`src/rtl/stack_pkg.sv`:
```
// Shared defaults and word type for the operand stack.
package stack_pkg;

   localparam int STACK_WIDTH = 8;
   localparam int STACK_DEPTH = 16;
   localparam int STACK_PTR_W = $clog2(STACK_DEPTH) + 1;

   typedef logic [STACK_WIDTH-1:0] stack_word_t;

endpackage

```
`src/rtl/stack_ram.sv`:
```
// Stack storage: register file, synchronous write, asynchronous read, no reset.
module stack_ram #(
   parameter int WIDTH = 8,
   parameter int DEPTH = 16,
   parameter int AW    = $clog2(DEPTH)
) (
   input  logic             clk,
   input  logic             we_i,
   input  logic [AW-1:0]    waddr_i,
   input  logic [WIDTH-1:0] wdata_i,
   input  logic [AW-1:0]    raddr_i,
   output logic [WIDTH-1:0] rdata_o
);

   logic [WIDTH-1:0] mem_q [DEPTH];

   always_ff @(posedge clk) begin
      if (we_i) begin
         mem_q[waddr_i] <= wdata_i;
      end
   end

   assign rdata_o = mem_q[raddr_i];

endmodule

```
`src/rtl/stack_unit.sv`:
```
// LIFO operand stack with registered top-of-stack read.
// Define STACK_UNIT_ERR_EN to build the sticky overflow/underflow flag.
module stack_unit
   import stack_pkg::*;
#(
   parameter int WIDTH = STACK_WIDTH,
   parameter int DEPTH = STACK_DEPTH
) (
   input  logic             clk,
   input  logic             rst,
   input  logic             push,
   input  logic             pop,
   input  logic             tos,
   input  logic [WIDTH-1:0] din,
   output logic [WIDTH-1:0] dout,
   output logic             zero,
   output logic             empty,
   output logic             full,
   output logic             err
);

   localparam int AW    = $clog2(DEPTH);
   localparam int PTR_W = $clog2(DEPTH) + 1;

   logic [PTR_W-1:0] sp_q, sp_d;
   logic [WIDTH-1:0] dout_q, dout_d;
   logic [WIDTH-1:0] top_data;
   logic [AW-1:0]    top_idx;
   logic [AW-1:0]    waddr;
   logic             we;

   assign empty   = (sp_q == '0);
   assign full    = (sp_q == PTR_W'(DEPTH));
   assign top_idx = AW'(sp_q - PTR_W'(1));

   // Read happens from pre-edge contents, so tos alongside a write sees the old top.
   always_comb begin
      sp_d   = sp_q;
      dout_d = dout_q;
      we     = 1'b0;
      waddr  = sp_q[AW-1:0];
      if (tos && !empty) begin
         dout_d = top_data;
      end
      if (push && pop && !empty) begin
         we    = 1'b1;
         waddr = top_idx;
      end else if (push && !full) begin
         we   = 1'b1;
         sp_d = sp_q + PTR_W'(1);
      end else if (pop && !push && !empty) begin
         sp_d = sp_q - PTR_W'(1);
      end
   end

   always_ff @(posedge clk) begin
      if (rst) begin
         sp_q   <= '0;
         dout_q <= '0;
      end else begin
         sp_q   <= sp_d;
         dout_q <= dout_d;
      end
   end

   stack_ram #(
      .WIDTH (WIDTH),
      .DEPTH (DEPTH),
      .AW    (AW)
   ) u_ram (
      .clk     (clk),
      .we_i    (we & ~rst),
      .waddr_i (waddr),
      .wdata_i (din),
      .raddr_i (top_idx),
      .rdata_o (top_data)
   );

   assign dout = dout_q;
   assign zero = (dout_q == '0);

`ifdef STACK_UNIT_ERR_EN
   logic err_q, err_d;

   assign err_d = err_q | (push & ~pop & full) | (pop & empty);

   always_ff @(posedge clk) begin
      if (rst) begin
         err_q <= 1'b0;
      end else begin
         err_q <= err_d;
      end
   end

   assign err = err_q;
`else
   assign err = 1'b0;
`endif

endmodule

```
`config.mk`:
```
export PLATFORM = ihp-sg13g2
export DESIGN_NAME = stack_unit
export DESIGN_NICKNAME = d
export VERILOG_FILES = /design/src/rtl/stack_pkg.sv /design/src/rtl/stack_ram.sv /design/src/rtl/stack_unit.sv
export SDC_FILE = /design/constraint.sdc
export NUM_CORES = 1
export LEC_CHECK = 0
export ABC_AREA = 0
export BUFFER_PORTS_ARGS = -buffer_cell sg13g2_buf_2
export CAP_MARGIN = 20
export CORE_MARGIN = 22
export CORE_UTILIZATION = 35
export DETAILED_ROUTE_END_ITERATION = 6
export PLACE_DENSITY = 0.52
export SYNTH_ARGS = -nofsm -noshare
export SYNTH_HDL_FRONTEND = slang
export SYNTH_SLANG_ARGS = --single-unit
export TNS_END_PERCENT = 10
```
`constraint.sdc`:
```
create_clock -name clk -period 2.7 [get_ports clk]
set_input_delay 0.135 -clock clk [delete_from_list [all_inputs] [get_ports clk]]
set_output_delay 0.135 -clock clk [all_outputs]
set_load 0.01 [all_outputs]
```
==> metrics.txt, run 1 <==
# TYPE chip_impl_metric gauge
chip_impl_info{name="outcome",value="finished with violations"} 1
chip_impl_info{name="failed_checks",value="fanout limit"} 1
chip_impl_metric{name="detailed_place.area",unit="sq um"} 13800
chip_impl_metric{name="avgSynthCellArea",unit="sq um"} 21.1
chip_impl_metric{name="setup_viol",unit=""} 0
chip_impl_metric{name="port-buffer-count",unit=""} 23
chip_impl_metric{name="finalMaxSlewViolations",unit=""} 0
chip_impl_metric{name="critical_path.max_stage_delay",unit="ns"} 0.52
chip_impl_metric{name="detailed_place_hpwl",unit="um"} 20300
chip_impl_metric{name="fin_nets",unit=""} 833
chip_impl_metric{name="slew_headroom",unit="%"} 77.5
chip_impl_metric{name="final_min_period_over_clock_period",unit="%"} 74.1
chip_impl_metric{name="metal4_length",unit="um"} 439
chip_impl_info{name="worstSetupEndpointType",value="flip-flop"} 1
chip_impl_metric{name="chipHeight",unit="um"} 236
chip_impl_metric{name="finalInstanceArea",unit="sq um"} 15500
chip_impl_metric{name="synth-seq-area-share",unit="%"} 53.7
chip_impl_metric{name="crit_path_max_fanout",unit=""} 8
chip_impl_metric{name="skew",unit="ns"} 0.00887
chip_impl_info{name="unrepaired_setup_endpoints_after_global_routing",value="false"} 1
chip_impl_metric{name="synth_cells",unit=""} 611
chip_impl_metric{name="route.metal3.wl",unit="um"} 13400
chip_impl_metric{name="power.leakage",unit="uW"} 1.39
chip_impl_metric{name="vdd_drop_max",unit="mV"} 11.8
chip_impl_metric{name="ys_seq_elements",unit=""} 141
chip_impl_info{name="synthFlopType",value="dfrbpq_1"} 1
chip_impl_metric{name="bufs_on_longest_clock_path",unit=""} 3
chip_impl_metric{name="p_sw",unit="uW"} 2160
chip_impl_metric{name="ratio_of_cells_with_drive_above_1_in_the_final_layout",unit="%"} 10.5
chip_impl_info{name="cts_root_buf",value="buf_8"} 1
chip_impl_metric{name="num_tap_cells",unit=""} 0
chip_impl_metric{name="antenna_violations_before_repair",unit=""} 0
chip_impl_metric{name="synth_cell_types",unit=""} 38
chip_impl_metric{name="netSwitchingFraction",unit="%"} 24.4
chip_impl_info{name="path_class",value="flip-flop to flip-flop"} 1
chip_impl_metric{name="cts.clk_slew.worst_paths",unit="ns"} 0.03
chip_impl_metric{name="timing.critical_path.arrival",unit="ns"} 2.24
chip_impl_info{name="worst_path_dominant_cell_family",value="simple AND/OR/NAND/NOR gates"} 1
chip_impl_metric{name="global_route.usage.total",unit="%"} 6.69
chip_impl_info{name="hp-class",value="primary input to flip-flop"} 1
chip_impl_info{name="critical_path.reg2reg.endpoint",value="u_ram.mem_q[10][4]"} 1
chip_impl_metric{name="initial_utilization",unit="%"} 35.5
chip_impl_metric{name="via_count",unit=""} 4986
chip_impl_metric{name="drcViolationCount",unit=""} 0
chip_impl_metric{name="wl_per_cell",unit="um"} 32.7
chip_impl_info{name="ff_to_ff_start",value="sp_q[1]"} 1
chip_impl_info{name="tritoncts",value="done"} 1
chip_impl_metric{name="finalWeightedCongestion",unit=""} 0.477
chip_impl_metric{name="share_clk_of_total_power",unit="%"} 28.5
chip_impl_metric{name="critical_path.n_buffers_inverters",unit=""} 3
chip_impl_metric{name="worst-r2r-setup-slack",unit="ns"} 0.70
chip_impl_metric{name="synthesis.area",unit="sq um"} 12900
chip_impl_metric{name="finish.utilization",unit="%"} 42.7
chip_impl_metric{name="count_of_buffers_added_by_post_cts_timing_repair_for_setup",unit=""} 0
chip_impl_metric{name="fp-row-count",unit=""} 50
chip_impl_info{name="route.top_layer_used",value="Metal5"} 1
chip_impl_metric{name="fp.dieW",unit="um"} 236
chip_impl_info{name="critical_path.most_common_cell",value="buf_1"} 1
chip_impl_metric{name="powerDensity",unit="nW/um^2"} 573
chip_impl_metric{name="setup_total_negative_slack",unit="ns"} 0
chip_impl_metric{name="gr-total-overflow",unit=""} 0
chip_impl_metric{name="clk-insertion-delay-late",unit="ns"} 0.37
chip_impl_metric{name="clock_tree.htree_level_count",unit=""} 5
chip_impl_metric{name="worst_hold_path_cells",unit=""} 2
chip_impl_metric{name="antenna_diode_count",unit=""} 0
chip_impl_metric{name="comb_power_share",unit="%"} 23.9
chip_impl_metric{name="maximum_number_of_pins_on_one_net_before_global_route_repair",unit=""} 17
chip_impl_metric{name="total_clock_buffers_created_by_cts",unit=""} 49
chip_impl_info{name="layout.cells.most_common_list",value="141 x dfrbpq_1, 141 x tiehi, 140 x mux2_1"} 1
chip_impl_info{name="min_delay_worst_endpoint",value="u_ram.mem_q[5][2]"} 1
chip_impl_metric{name="timing.hold.ws",unit="ns"} 0.0516
chip_impl_info{name="timing.hold.worst.start",value="din[2]"} 1
chip_impl_metric{name="cp_data_required_time",unit="ns"} 2.94
chip_impl_metric{name="drv_fanout",unit=""} 1
chip_impl_metric{name="drt-total-wl",unit="um"} 27200
chip_impl_metric{name="drtIter0Drc",unit=""} 180
chip_impl_metric{name="flow.area_growth_from_synthesis",unit="%"} 20.2
chip_impl_metric{name="antenna_violating_nets_left",unit=""} 0
chip_impl_metric{name="max_cap_viol_count",unit=""} 0
chip_impl_metric{name="internal-power",unit="uW"} 6700
chip_impl_metric{name="synth.yosys.warnings",unit=""} 1
chip_impl_info{name="crit_path_top_delay_cell",value="nand2_1"} 1
chip_impl_metric{name="first_global_vias",unit=""} 5466
chip_impl_metric{name="grt_pass1_wl",unit="um"} 41000
chip_impl_metric{name="viasPerCell",unit=""} 6.00
chip_impl_info{name="path_cells",value="buf_1 > inv_1 > buf_1 > nor4_2 > nand2_1 > mux2_1"} 1
chip_impl_info{name="crit_path_start_kind",value="flip-flop"} 1
chip_impl_metric{name="ios",unit=""} 25
chip_impl_metric{name="wl_metal2",unit="um"} 13300
chip_impl_metric{name="hold_viol_final",unit=""} 0
chip_impl_metric{name="placeableCoreArea",unit="sq um"} 36200
chip_impl_metric{name="ff2ff_path_depth",unit=""} 6
chip_impl_metric{name="timing_worst_slew_pin_value",unit="ns"} 0.565
chip_impl_metric{name="finalWorstPathRequiredPeriod",unit="ns"} 2.00
chip_impl_metric{name="max_freq",unit="MHz"} 500
chip_impl_metric{name="full_die_area",unit="sq um"} 55600
chip_impl_metric{name="sequentialPowerShare",unit="%"} 47.5
chip_impl_metric{name="dr.pass1.iters",unit=""} 4
chip_impl_metric{name="number_of_sinks_on_the_clock_net",unit=""} 141
[timing repair]
action                                 CTS  global route
endpoints found under the hold margin   12             0
resized for setup                        0             0
hold buffers                             6             0
[cell usage after synthesis, types with 2 or more instances]
| library cell | number | share of area (%) |
|---|---|---|
| dfrbpq_1 | 141 | 54 |
| mux2_1 | 140 | 20 |
| nor2_1 | 36 | 2.0 |
| nand2_1 | 32 | 1.8 |
| a21oi_1 | 30 | 2.1 |
| buf_1 | 24 | 1.4 |
| o21ai_1 | 21 | 1.5 |
| a22oi_1 | 19 | 1.6 |
| buf_2 | 17 | 1.2 |
| buf_4 | 17 | 1.9 |
| nor3_1 | 17 | 1.2 |
| and2_1 | 15 | 1.1 |
| a221oi_1 | 14 | 1.6 |
| a21o_1 | 12 | 1.2 |
| nand2b_1 | 12 | 0.85 |
| nand3_1 | 8 | 0.56 |
| inv_1 | 7 | 0.30 |
| mux4_1 | 6 | 1.8 |
| nor2b_1 | 5 | 0.35 |
| nor4_2 | 5 | 0.85 |
| xnor2_1 | 5 | 0.56 |
| buf_8 | 4 | 0.73 |
| or2_1 | 4 | 0.28 |
| inv_2 | 2 | 0.11 |
| nand4_1 | 2 | 0.17 |
| nor2_2 | 2 | 0.17 |
| nor2b_2 | 2 | 0.20 |
| nor4_1 | 2 | 0.17 |
[state kept, by name, summed over array words and instances, names as in the netlist]
register	cells
u_ram.mem_q	128
dout	8
sp_q	5
[power by group through the flow]
| stage | Combinational, uW | Clock [uW] | Sequential, uW |
|---|---|---|---|
| floorplan | 1580 | 0 | 4120 |
| global placement | 2090 | 0 | 4230 |
| detailed placement | 2100 | 0 | 4240 |
| CTS | 2120 | 2550 | 4220 |
| global route | 2320 | 2650 | 4280 |
| finish | 2120 | 2530 | 4210 |
[layer usage]
metal,vias to the layer above,global-route usage [%]
Metal1,2567,-
Metal2,2350,14.9
Metal3,67,12.1
Metal4,2,0
Metal5,-,0
[worst max-delay path by stage]
stage | start | endpoint | slack (ns) | depth (start not counted)
finish | sp_q[1] | u_ram.mem_q[10][4] | 0.70 | 6
global route | sp_q[1] | u_ram.mem_q[10][4] | 0.57 | 6
CTS | sp_q[1] | u_ram.mem_q[10][4] | 0.70 | 6
detailed placement | sp_q[1] | u_ram.mem_q[10][4] | 0.71 | 6
global placement | sp_q[1] | u_ram.mem_q[10][6] | 0.71 | 6
floorplan | sp_q[1] | u_ram.mem_q[2][0] | 1.54 | 8
[area by class of cell]
class                           instances  area (sq um)
Timing Repair Buffer                   80           677
Multi-Input combinational cell        397          5220
Tie cell                              142          1030
Clock inverter                         13          70.8
Fill cell                            2133         20700
Sequential cell                       141          6910
Inverter                                9          52.6
Clock buffer                           49          1500
[metrics by stage]
| step | setup WS [ns] | std cells | total power [uW] |
|---|---|---|---|
| global route | 0.572 | 831 | 9260 |
| detailed placement | 0.708 | 763 | 6340 |
| global placement | 0.709 | 763 | 6320 |
| CTS | 0.704 | 831 | 8890 |
| finish | 0.701 | 831 | 8860 |
| floorplan | 1.54 | 751 | 5710 |
[kinds of logic (layout without fill, tap and decap cells)]
group | count (synthesis) | in the layout | share of synthesized area, %
AOI/OAI and AO/OA | 97 | 97 | 8.07
DFF | 141 | 141 | 53.7
other | 2 | 142 | 0.113
muxes | 146 | 146 | 21.5
buffers and inverters | 71 | 151 | 5.61
and+or+nand+nor | 149 | 149 | 10.4
xor gates and xnor gates | 5 | 5 | 0.564
No activity file was read; power rests on OpenSTA's default activity.
==> inputs of run 2 (changes only) <==
--- a/config.mk
+++ b/config.mk
@@ -5,7 +5,7 @@
 export SDC_FILE = /design/constraint.sdc
 export NUM_CORES = 1
 export LEC_CHECK = 0
-export ABC_AREA = 0
+export ABC_AREA = 1
 export BUFFER_PORTS_ARGS = -buffer_cell sg13g2_buf_2
 export CAP_MARGIN = 20
 export CORE_MARGIN = 22
==> constraint.sdc (replaced) <==
create_clock -name clk -period 1.95 [get_ports clk]
set_input_delay 0.0975 -clock clk [delete_from_list [all_inputs] [get_ports clk]]
set_output_delay 0.0975 -clock clk [all_outputs]
set_load 0.01 [all_outputs]
==> metrics.txt, run 2 <==
# TYPE chip_impl_metric gauge
chip_impl_info{name="outcome",value="finished with violations"} 1
chip_impl_info{name="failed_checks",value="fanout limit"} 1
chip_impl_metric{name="first_global_vias",unit=""} 6866
chip_impl_metric{name="antenna_violations_before_repair",unit=""} 0
chip_impl_metric{name="final_min_period_over_clock_period",unit="%"} 92.7
chip_impl_metric{name="share_clk_of_total_power",unit="%"} 28.8
chip_impl_metric{name="p_sw",unit="uW"} 3200
chip_impl_metric{name="max_freq",unit="MHz"} 553
chip_impl_metric{name="finalWeightedCongestion",unit=""} 0.477
chip_impl_metric{name="total_clock_buffers_created_by_cts",unit=""} 49
chip_impl_metric{name="bufs_on_longest_clock_path",unit=""} 3
chip_impl_metric{name="maximum_number_of_pins_on_one_net_before_global_route_repair",unit=""} 17
chip_impl_info{name="top_usage_layer",value="Metal2"} 1
chip_impl_metric{name="multi_input_area",unit="sq um"} 5630
chip_impl_info{name="path_class",value="flip-flop to flip-flop"} 1
chip_impl_metric{name="ratio_of_cells_with_drive_above_1_in_the_final_layout",unit="%"} 10.5
chip_impl_metric{name="timing_worst_slew_pin_value",unit="ns"} 0.306
chip_impl_info{name="post-synth-top-count-cell",value="nand2_1"} 1
chip_impl_metric{name="drcViolationCount",unit=""} 0
chip_impl_metric{name="finish.utilization",unit="%"} 42.9
chip_impl_metric{name="dr.pass1.iters",unit=""} 5
chip_impl_metric{name="numPlacedInstances",unit=""} 1119
chip_impl_metric{name="avgSynthCellArea",unit="sq um"} 15.2
chip_impl_metric{name="finalMaxSlewViolations",unit=""} 0
chip_impl_metric{name="drv_fanout",unit=""} 1
chip_impl_metric{name="antenna_violating_nets_left",unit=""} 0
chip_impl_metric{name="ys_seq_elements",unit=""} 141
chip_impl_metric{name="setup_viol",unit=""} 0
chip_impl_info{name="mostFrequentLayoutCell",value="nand2_1"} 1
chip_impl_metric{name="fp.dieW",unit="um"} 242
chip_impl_metric{name="slew_headroom",unit="%"} 87.8
chip_impl_metric{name="drtIter0Drc",unit=""} 253
chip_impl_metric{name="skew",unit="ns"} 0.00592
chip_impl_metric{name="grt_use_metal2",unit="%"} 16.3
chip_impl_metric{name="synth_cells",unit=""} 909
chip_impl_metric{name="clk-insertion-delay-late",unit="ns"} 0.37
chip_impl_metric{name="wl_per_cell",unit="um"} 25.5
chip_impl_info{name="hp-class",value="primary input to flip-flop"} 1
chip_impl_metric{name="design_power_total",unit="uW"} 12200
chip_impl_info{name="top_register",value="u_ram.mem_q"} 1
chip_impl_metric{name="cts.clk_slew.worst_paths",unit="ns"} 0.02
chip_impl_metric{name="clock_tree.htree_level_count",unit=""} 5
chip_impl_info{name="cts_root_buf",value="buf_8"} 1
chip_impl_metric{name="internal-power",unit="uW"} 9040
chip_impl_metric{name="finalWorstPathRequiredPeriod",unit="ns"} 1.81
chip_impl_metric{name="yosys.area.top_type_share",unit="%"} 50.1
chip_impl_info{name="crit_path_start_kind",value="flip-flop"} 1
chip_impl_metric{name="fin_nets",unit=""} 1195
chip_impl_metric{name="grt_pass1_wl",unit="um"} 47000
chip_impl_metric{name="gr-total-overflow",unit=""} 0
chip_impl_metric{name="cp_data_required_time",unit="ns"} 2.20
chip_impl_metric{name="instances_no_fill",unit=""} 1193
chip_impl_info{name="synthFlopType",value="dfrbpq_1"} 1
chip_impl_metric{name="synth-seq-area-share",unit="%"} 50.1
chip_impl_metric{name="placeableCoreArea",unit="sq um"} 39000
chip_impl_metric{name="global_route.usage.total",unit="%"} 7.10
chip_impl_metric{name="number_of_sinks_on_the_clock_net",unit=""} 141
chip_impl_metric{name="detailed_place_hpwl",unit="um"} 23200
chip_impl_metric{name="worst-r2r-setup-slack",unit="ns"} 0.14
chip_impl_metric{name="num_tap_cells",unit=""} 0
chip_impl_metric{name="comb_power_share",unit="%"} 23.0
chip_impl_metric{name="power.leakage",unit="uW"} 1.46
chip_impl_metric{name="port-buffer-count",unit=""} 23
chip_impl_metric{name="synthesis.area",unit="sq um"} 13800
chip_impl_metric{name="sequentialPowerShare",unit="%"} 48.2
chip_impl_info{name="layout.cells.most_common_list",value="321 x nand2_1, 147 x nand3_1, 141 x dfrbpq_1, 141 x tiehi, 102 x buf_1"} 1
chip_impl_info{name="tritoncts",value="done"} 1
chip_impl_metric{name="flip_flop_count_of_the_largest_register_after_layout",unit=""} 128
chip_impl_info{name="yosysTopAreaCell",value="dfrbpq_1"} 1
chip_impl_metric{name="drt-total-wl",unit="um"} 30500
chip_impl_metric{name="timing.hold.ws",unit="ns"} 0.0593
chip_impl_metric{name="crit_path_max_fanout",unit=""} 8
chip_impl_metric{name="layout.filler_cells",unit=""} 2482
chip_impl_metric{name="powerDensity",unit="nW/um^2"} 732
chip_impl_metric{name="chipHeight",unit="um"} 242
chip_impl_info{name="worstSetupEndpointType",value="flip-flop"} 1
chip_impl_metric{name="flow.area_growth_from_synthesis",unit="%"} 21.2
chip_impl_metric{name="fp-row-count",unit=""} 52
chip_impl_metric{name="metal3_usage",unit="%"} 12.4
chip_impl_metric{name="timing.critical_path.arrival",unit="ns"} 2.06
chip_impl_info{name="synth_common_cells",value="321 x nand2_1, 147 x nand3_1, 141 x dfrbpq_1, 49 x o21ai_1, 36 x a22oi_1"} 1
chip_impl_metric{name="synth.yosys.warnings",unit=""} 1
chip_impl_metric{name="initial_utilization",unit="%"} 35.4
chip_impl_metric{name="antenna_diode_count",unit=""} 0
chip_impl_metric{name="max_cap_viol_count",unit=""} 0
chip_impl_metric{name="use_metal4",unit="%"} 0
chip_impl_metric{name="viasPerCell",unit=""} 5.42
chip_impl_metric{name="via_count",unit=""} 6467
chip_impl_metric{name="netSwitchingFraction",unit="%"} 26.1
chip_impl_metric{name="vdd_drop_max",unit="mV"} 24.4
chip_impl_metric{name="seq_area",unit="sq um"} 6910
chip_impl_metric{name="setup_total_negative_slack",unit="ns"} 0
chip_impl_metric{name="synth_cell_types",unit=""} 28
chip_impl_metric{name="hold_viol_final",unit=""} 0
chip_impl_metric{name="full_die_area",unit="sq um"} 58800
chip_impl_info{name="synthTopCellsByArea",value="dfrbpq_1 50%, nand2_1 17%, nand3_1 9.7%"} 1
chip_impl_metric{name="ios",unit=""} 25
run 2: power groups by stage:
stage	Clock (uW)	Combinational (uW)	Sequential, uW
global route	3710	3210	5990
global placement	0	2780	5920
CTS	3550	2830	5900
floorplan	0	2130	5810
detailed placement	0	2810	5930
finish	3520	2820	5900
run 2: worst max-delay path, cell delays in order, from the launching register on:
cell and delay, ns:
dfrbpq_1 0.24, inv_1 0.14, nand4_1 0.09, nand3_1 0.16
buf_1 0.18, buf_1 0.11, nand2_1 0.05, o21ai_1 0.10
nor2_2 0.20, buf_8 0.14, buf_4 0.11, nand3_1 0.10
nand2_1 0.06
run 2: final cells by class:
cell class | count | area share, %
clock inverters | 13 | 0.424
repair buffers | 156 | 8.56
tie cells | 142 | 6.17
multi-input cells | 669 | 33.7
clock buffers | 49 | 9.00
flip-flops and latches | 141 | 41.3
inverters | 23 | 0.804
run 2: kinds of logic (layout without fill, tap and decap cells):
logic type	Yosys count	in the layout	synth area share [%]
buf+inv	97	241	8.95
other cells	2	142	0.105
simple gates	556	556	32.7
flops	141	141	50.1
compound gates	110	110	7.77
xor+xnor	3	3	0.316
run 2: final timing paths:
path,startpoint,endpoint,cells after the start
worst max-delay path,sp_q[3],u_ram.mem_q[8][0],12
worst min-delay path,tos,dout[6],4
worst max register to register,sp_q[3],u_ram.mem_q[8][0],12
worst min register to register,u_ram.mem_q[13][0],u_ram.mem_q[13][0],2
run 2: per-stage QoR:
step           setup WS, ns  instance area, sq um
6_report              0.142                 16700
3_3_place_gp          0.207                 15000
5_1_grt             -0.0244                 16700
2_1_floorplan         0.554                 14800
4_1_cts              0.0919                 16700
3_5_place_dp          0.131                 15000
run 2: timing repair:
item / CTS / global route
endpoints found under the hold margin: 12 / 0
gates resized for setup: 0 / 2
hold buffers: 8 / 0
endpoints found under the setup margin: 0 / 99
setup buffers: 0 / 4
run 2: metal layers:
| layer | vias up | wire length, um |
|---|---|---|
| Metal4 | 2 | 756 |
| Metal1 | 3525 | - |
| Metal2 | 2855 | 15000 |
| Metal3 | 85 | 14700 |
| Metal5 | - | 19 |
==> inputs of run 3 (changes only) <==
--- a/config.mk
+++ b/config.mk
@@ -8,6 +8,7 @@
 export ABC_AREA = 1
 export BUFFER_PORTS_ARGS = -buffer_cell sg13g2_buf_2
 export CAP_MARGIN = 20
+export CORE_ASPECT_RATIO = 0.5
 export CORE_MARGIN = 22
 export CORE_UTILIZATION = 35
 export DETAILED_ROUTE_END_ITERATION = 6
==> metrics.txt, run 3 (synthesis gave the netlist of run 2 again) <==
# TYPE chip_impl_metric gauge
chip_impl_info{name="outcome",value="finished with violations"} 1
chip_impl_info{name="failed_checks",value="fanout limit"} 1
chip_impl_metric{name="detailed_place.area",unit="sq um"} 14900
chip_impl_metric{name="clk-insertion-delay-late",unit="ns"} 0.29
chip_impl_info{name="critical_path.reg2reg.endpoint",value="u_ram.mem_q[0][6]"} 1
chip_impl_metric{name="port-buffer-count",unit=""} 23
chip_impl_metric{name="flow.area_growth_from_synthesis",unit="%"} 24.9
chip_impl_metric{name="skew",unit="ns"} 0.00584
chip_impl_metric{name="wl_per_cell",unit="um"} 27.2
chip_impl_metric{name="via_count",unit=""} 6553
chip_impl_info{name="layout.cells.most_common_list",value="320 x nand2_1, 147 x nand3_1, 141 x dfrbpq_1, 141 x tiehi, 89 x buf_1"} 1
chip_impl_info{name="hp-class",value="primary input to flip-flop"} 1
chip_impl_metric{name="instances_no_fill",unit=""} 1179
chip_impl_metric{name="number_of_sinks_on_the_clock_net",unit=""} 141
chip_impl_info{name="crit_path_top_delay_cell",value="dfrbpq_1"} 1
chip_impl_info{name="critical_path.endpoint",value="u_ram.mem_q[0][6]"} 1
chip_impl_metric{name="drv_fanout",unit=""} 1
chip_impl_metric{name="final_min_period_over_clock_period",unit="%"} 93.1
chip_impl_metric{name="internal-power",unit="uW"} 10200
chip_impl_metric{name="drtIter0Drc",unit=""} 300
chip_impl_metric{name="finalWorstPathRequiredPeriod",unit="ns"} 1.81
chip_impl_metric{name="initial_utilization",unit="%"} 36.1
chip_impl_info{name="path_class",value="flip-flop to flip-flop"} 1
chip_impl_metric{name="timing_worst_slew_pin_value",unit="ns"} 0.325
chip_impl_info{name="crit_path_start_kind",value="flip-flop"} 1
chip_impl_metric{name="ratio_of_cells_with_drive_above_1_in_the_final_layout",unit="%"} 11.3
chip_impl_metric{name="global_route.usage.total",unit="%"} 7.20
chip_impl_metric{name="placeableCoreArea",unit="sq um"} 38100
chip_impl_info{name="critical_path.startpoint",value="sp_q[1]"} 1
chip_impl_metric{name="antenna_violations_before_repair",unit=""} 0
chip_impl_metric{name="gr-total-overflow",unit=""} 0
chip_impl_metric{name="cp_data_required_time",unit="ns"} 2.12
chip_impl_metric{name="clock_tree.htree_level_count",unit=""} 5
chip_impl_metric{name="viasPerCell",unit=""} 5.56
chip_impl_metric{name="p_sw",unit="uW"} 3490
chip_impl_info{name="worstSetupEndpointType",value="flip-flop"} 1
chip_impl_metric{name="max_cap_viol_count",unit=""} 0
chip_impl_info{name="mostFrequentLayoutCell",value="nand2_1"} 1
chip_impl_metric{name="bufs_on_longest_clock_path",unit=""} 3
chip_impl_metric{name="finalInstanceArea",unit="sq um"} 17200
chip_impl_metric{name="fp-row-count",unit=""} 36
chip_impl_metric{name="first_global_vias",unit=""} 6977
chip_impl_info{name="tritoncts",value="done"} 1
chip_impl_metric{name="crit_path_max_fanout",unit=""} 8
chip_impl_metric{name="metal4_length",unit="um"} 644
chip_impl_metric{name="worstSetupPathDepth",unit=""} 12
chip_impl_info{name="path_cells",value="nor2_2 > buf_1 > nor2_2 > inv_2 > nand2_2 > inv_2 > o21ai_1 > nor2_2 > buf_4 > buf_1 > nand3_1 > nand2_1"} 1
chip_impl_metric{name="dr.pass1.iters",unit=""} 4
chip_impl_metric{name="powerDensity",unit="nW/um^2"} 795
chip_impl_metric{name="vdd_drop_max",unit="mV"} 11.8
chip_impl_info{name="ff_to_ff_start",value="sp_q[1]"} 1
chip_impl_metric{name="hold_viol_final",unit=""} 0
chip_impl_metric{name="antenna_diode_count",unit=""} 0
chip_impl_metric{name="total_clock_buffers_created_by_cts",unit=""} 49
chip_impl_info{name="worst_path_dominant_cell_family",value="buffers and inverters"} 1
chip_impl_metric{name="worst-r2r-setup-slack",unit="ns"} 0.14
chip_impl_metric{name="drt-total-wl",unit="um"} 32100
chip_impl_metric{name="route.metal3.wl",unit="um"} 16200
chip_impl_metric{name="fin_nets",unit=""} 1181
chip_impl_metric{name="grt_pass1_wl",unit="um"} 49000
chip_impl_metric{name="share_clk_of_total_power",unit="%"} 36.2
chip_impl_metric{name="slew_headroom",unit="%"} 87.0
chip_impl_metric{name="setup_viol",unit=""} 0
chip_impl_metric{name="flip_flop_count_of_the_largest_register_after_layout",unit=""} 128
chip_impl_metric{name="maximum_number_of_pins_on_one_net_before_global_route_repair",unit=""} 17
chip_impl_metric{name="timing.critical_path.arrival",unit="ns"} 1.98
chip_impl_metric{name="ios",unit=""} 25
chip_impl_metric{name="detailed_place_hpwl",unit="um"} 24200
chip_impl_metric{name="count_of_buffers_added_by_post_cts_timing_repair_for_setup",unit=""} 0
chip_impl_metric{name="full_die_area",unit="sq um"} 59800
chip_impl_metric{name="cts.clk_slew.worst_paths",unit="ns"} 0.02
chip_impl_metric{name="fp.dieW",unit="um"} 325
chip_impl_metric{name="numPlacedInstances",unit=""} 1115
chip_impl_metric{name="wl_metal2",unit="um"} 15200
chip_impl_metric{name="sequentialPowerShare",unit="%"} 43.2
chip_impl_metric{name="power.leakage",unit="uW"} 1.40
chip_impl_metric{name="drcViolationCount",unit=""} 0
chip_impl_metric{name="antenna_violating_nets_left",unit=""} 0
chip_impl_metric{name="comb_power_share",unit="%"} 20.6
chip_impl_metric{name="max_freq",unit="MHz"} 551
chip_impl_metric{name="critical_path.max_stage_delay",unit="ns"} 0.23
chip_impl_metric{name="setup_total_negative_slack",unit="ns"} 0
chip_impl_metric{name="num_tap_cells",unit=""} 0
chip_impl_metric{name="ff2ff_path_depth",unit=""} 12
chip_impl_metric{name="finalMaxSlewViolations",unit=""} 0
chip_impl_info{name="top_register",value="u_ram.mem_q"} 1
chip_impl_metric{name="chipHeight",unit="um"} 184
chip_impl_metric{name="finalWeightedCongestion",unit=""} 0.470
chip_impl_metric{name="critical_path.n_buffers_inverters",unit=""} 5
chip_impl_info{name="critical_path.most_common_cell",value="nor2_2"} 1
chip_impl_info{name="cts_root_buf",value="buf_16"} 1
chip_impl_metric{name="layout.filler_cells",unit=""} 2341
chip_impl_info{name="unrepaired_setup_endpoints_after_global_routing",value="true"} 1
chip_impl_metric{name="netSwitchingFraction",unit="%"} 25.5
==> run 3: cell count changes in the layout (fill, tap and decap cells not counted), sizes merged <==
cell	before	now
dlygate4sd3	8	2
buf	197	189
==> run 3: worst reg2reg max path, stage delays in order, from the launching register on <==
cell,delay (ns)
dfrbpq_1,0.23
nor2_2,0.13
buf_1,0.17
nor2_2,0.07
inv_2,0.04
nand2_2,0.10
inv_2,0.13
o21ai_1,0.13
nor2_2,0.21
buf_4,0.19
buf_1,0.14
nand3_1,0.10
nand2_1,0.06
==> run 3: worst min-delay path by stage <==
stage          slack (ns)  depth (start not counted)           endpoint    from
2_1_floorplan        0.15                          1            dout[2]     rst
3_3_place_gp         0.26                          2            dout[2]     rst
3_5_place_dp         0.26                          2            dout[2]     rst
4_1_cts              0.01                          3  u_ram.mem_q[9][7]  din[7]
5_1_grt              0.03                          3  u_ram.mem_q[9][7]  din[7]
6_report             0.04                          3  u_ram.mem_q[9][7]  din[7]
==> run 3: routing by layer <==
metal	vias up	share of wire [%]	global-route usage [%]
Metal1	3497	-	-
Metal2	2967	47	16.1
Metal5	-	0.078	0
Metal3	87	51	13.0
Metal4	2	2.0	0
==> run 3: what timing repair did <==
item,in CTS,in global routing
hold buffers,2,0
endpoints found under the setup margin,0,58
resized for setup,0,5
endpoints found under the hold margin,3,0
==> run 3: area by class of cell <==
type / count / area [sq um] / area share, %
Sequential cell: 141 / 6910 / 40.1
Multi-Input combinational cell: 669 / 5640 / 32.8
Clock buffer: 49 / 2220 / 12.9
Timing Repair Buffer: 142 / 1210 / 7.04
Tie cell: 142 / 1030 / 5.99
Inverter: 23 / 134 / 0.780
Clock inverter: 13 / 70.8 / 0.411
==> run 3: per-stage QoR <==
| step | total power, uW | hold WS, ns | setup WS (ns) | utilization, % |
|---|---|---|---|---|
| floorplan | 7940 | 0.150 | 0.554 | - |
| global placement | 8700 | 0.256 | 0.135 | 39.0 |
| detailed placement | 8730 | 0.264 | 0.134 | 39.0 |
| CTS | 13700 | 0.0147 | 0.128 | 45.1 |
| global route | 14300 | 0.0302 | -0.00362 | 45.1 |
| finish | 13700 | 0.0423 | 0.135 | 45.1 |
==> run 3: power groups by stage <==
stage          clock network, uW  logic (uW)  registers (uW)
5_1_grt                     5140        3180            6010
2_1_floorplan                  0        2130            5810
4_1_cts                     4990        2820            5920
3_3_place_gp                   0        2770            5920
3_5_place_dp                   0        2800            5940
6_report                    4960        2810            5920
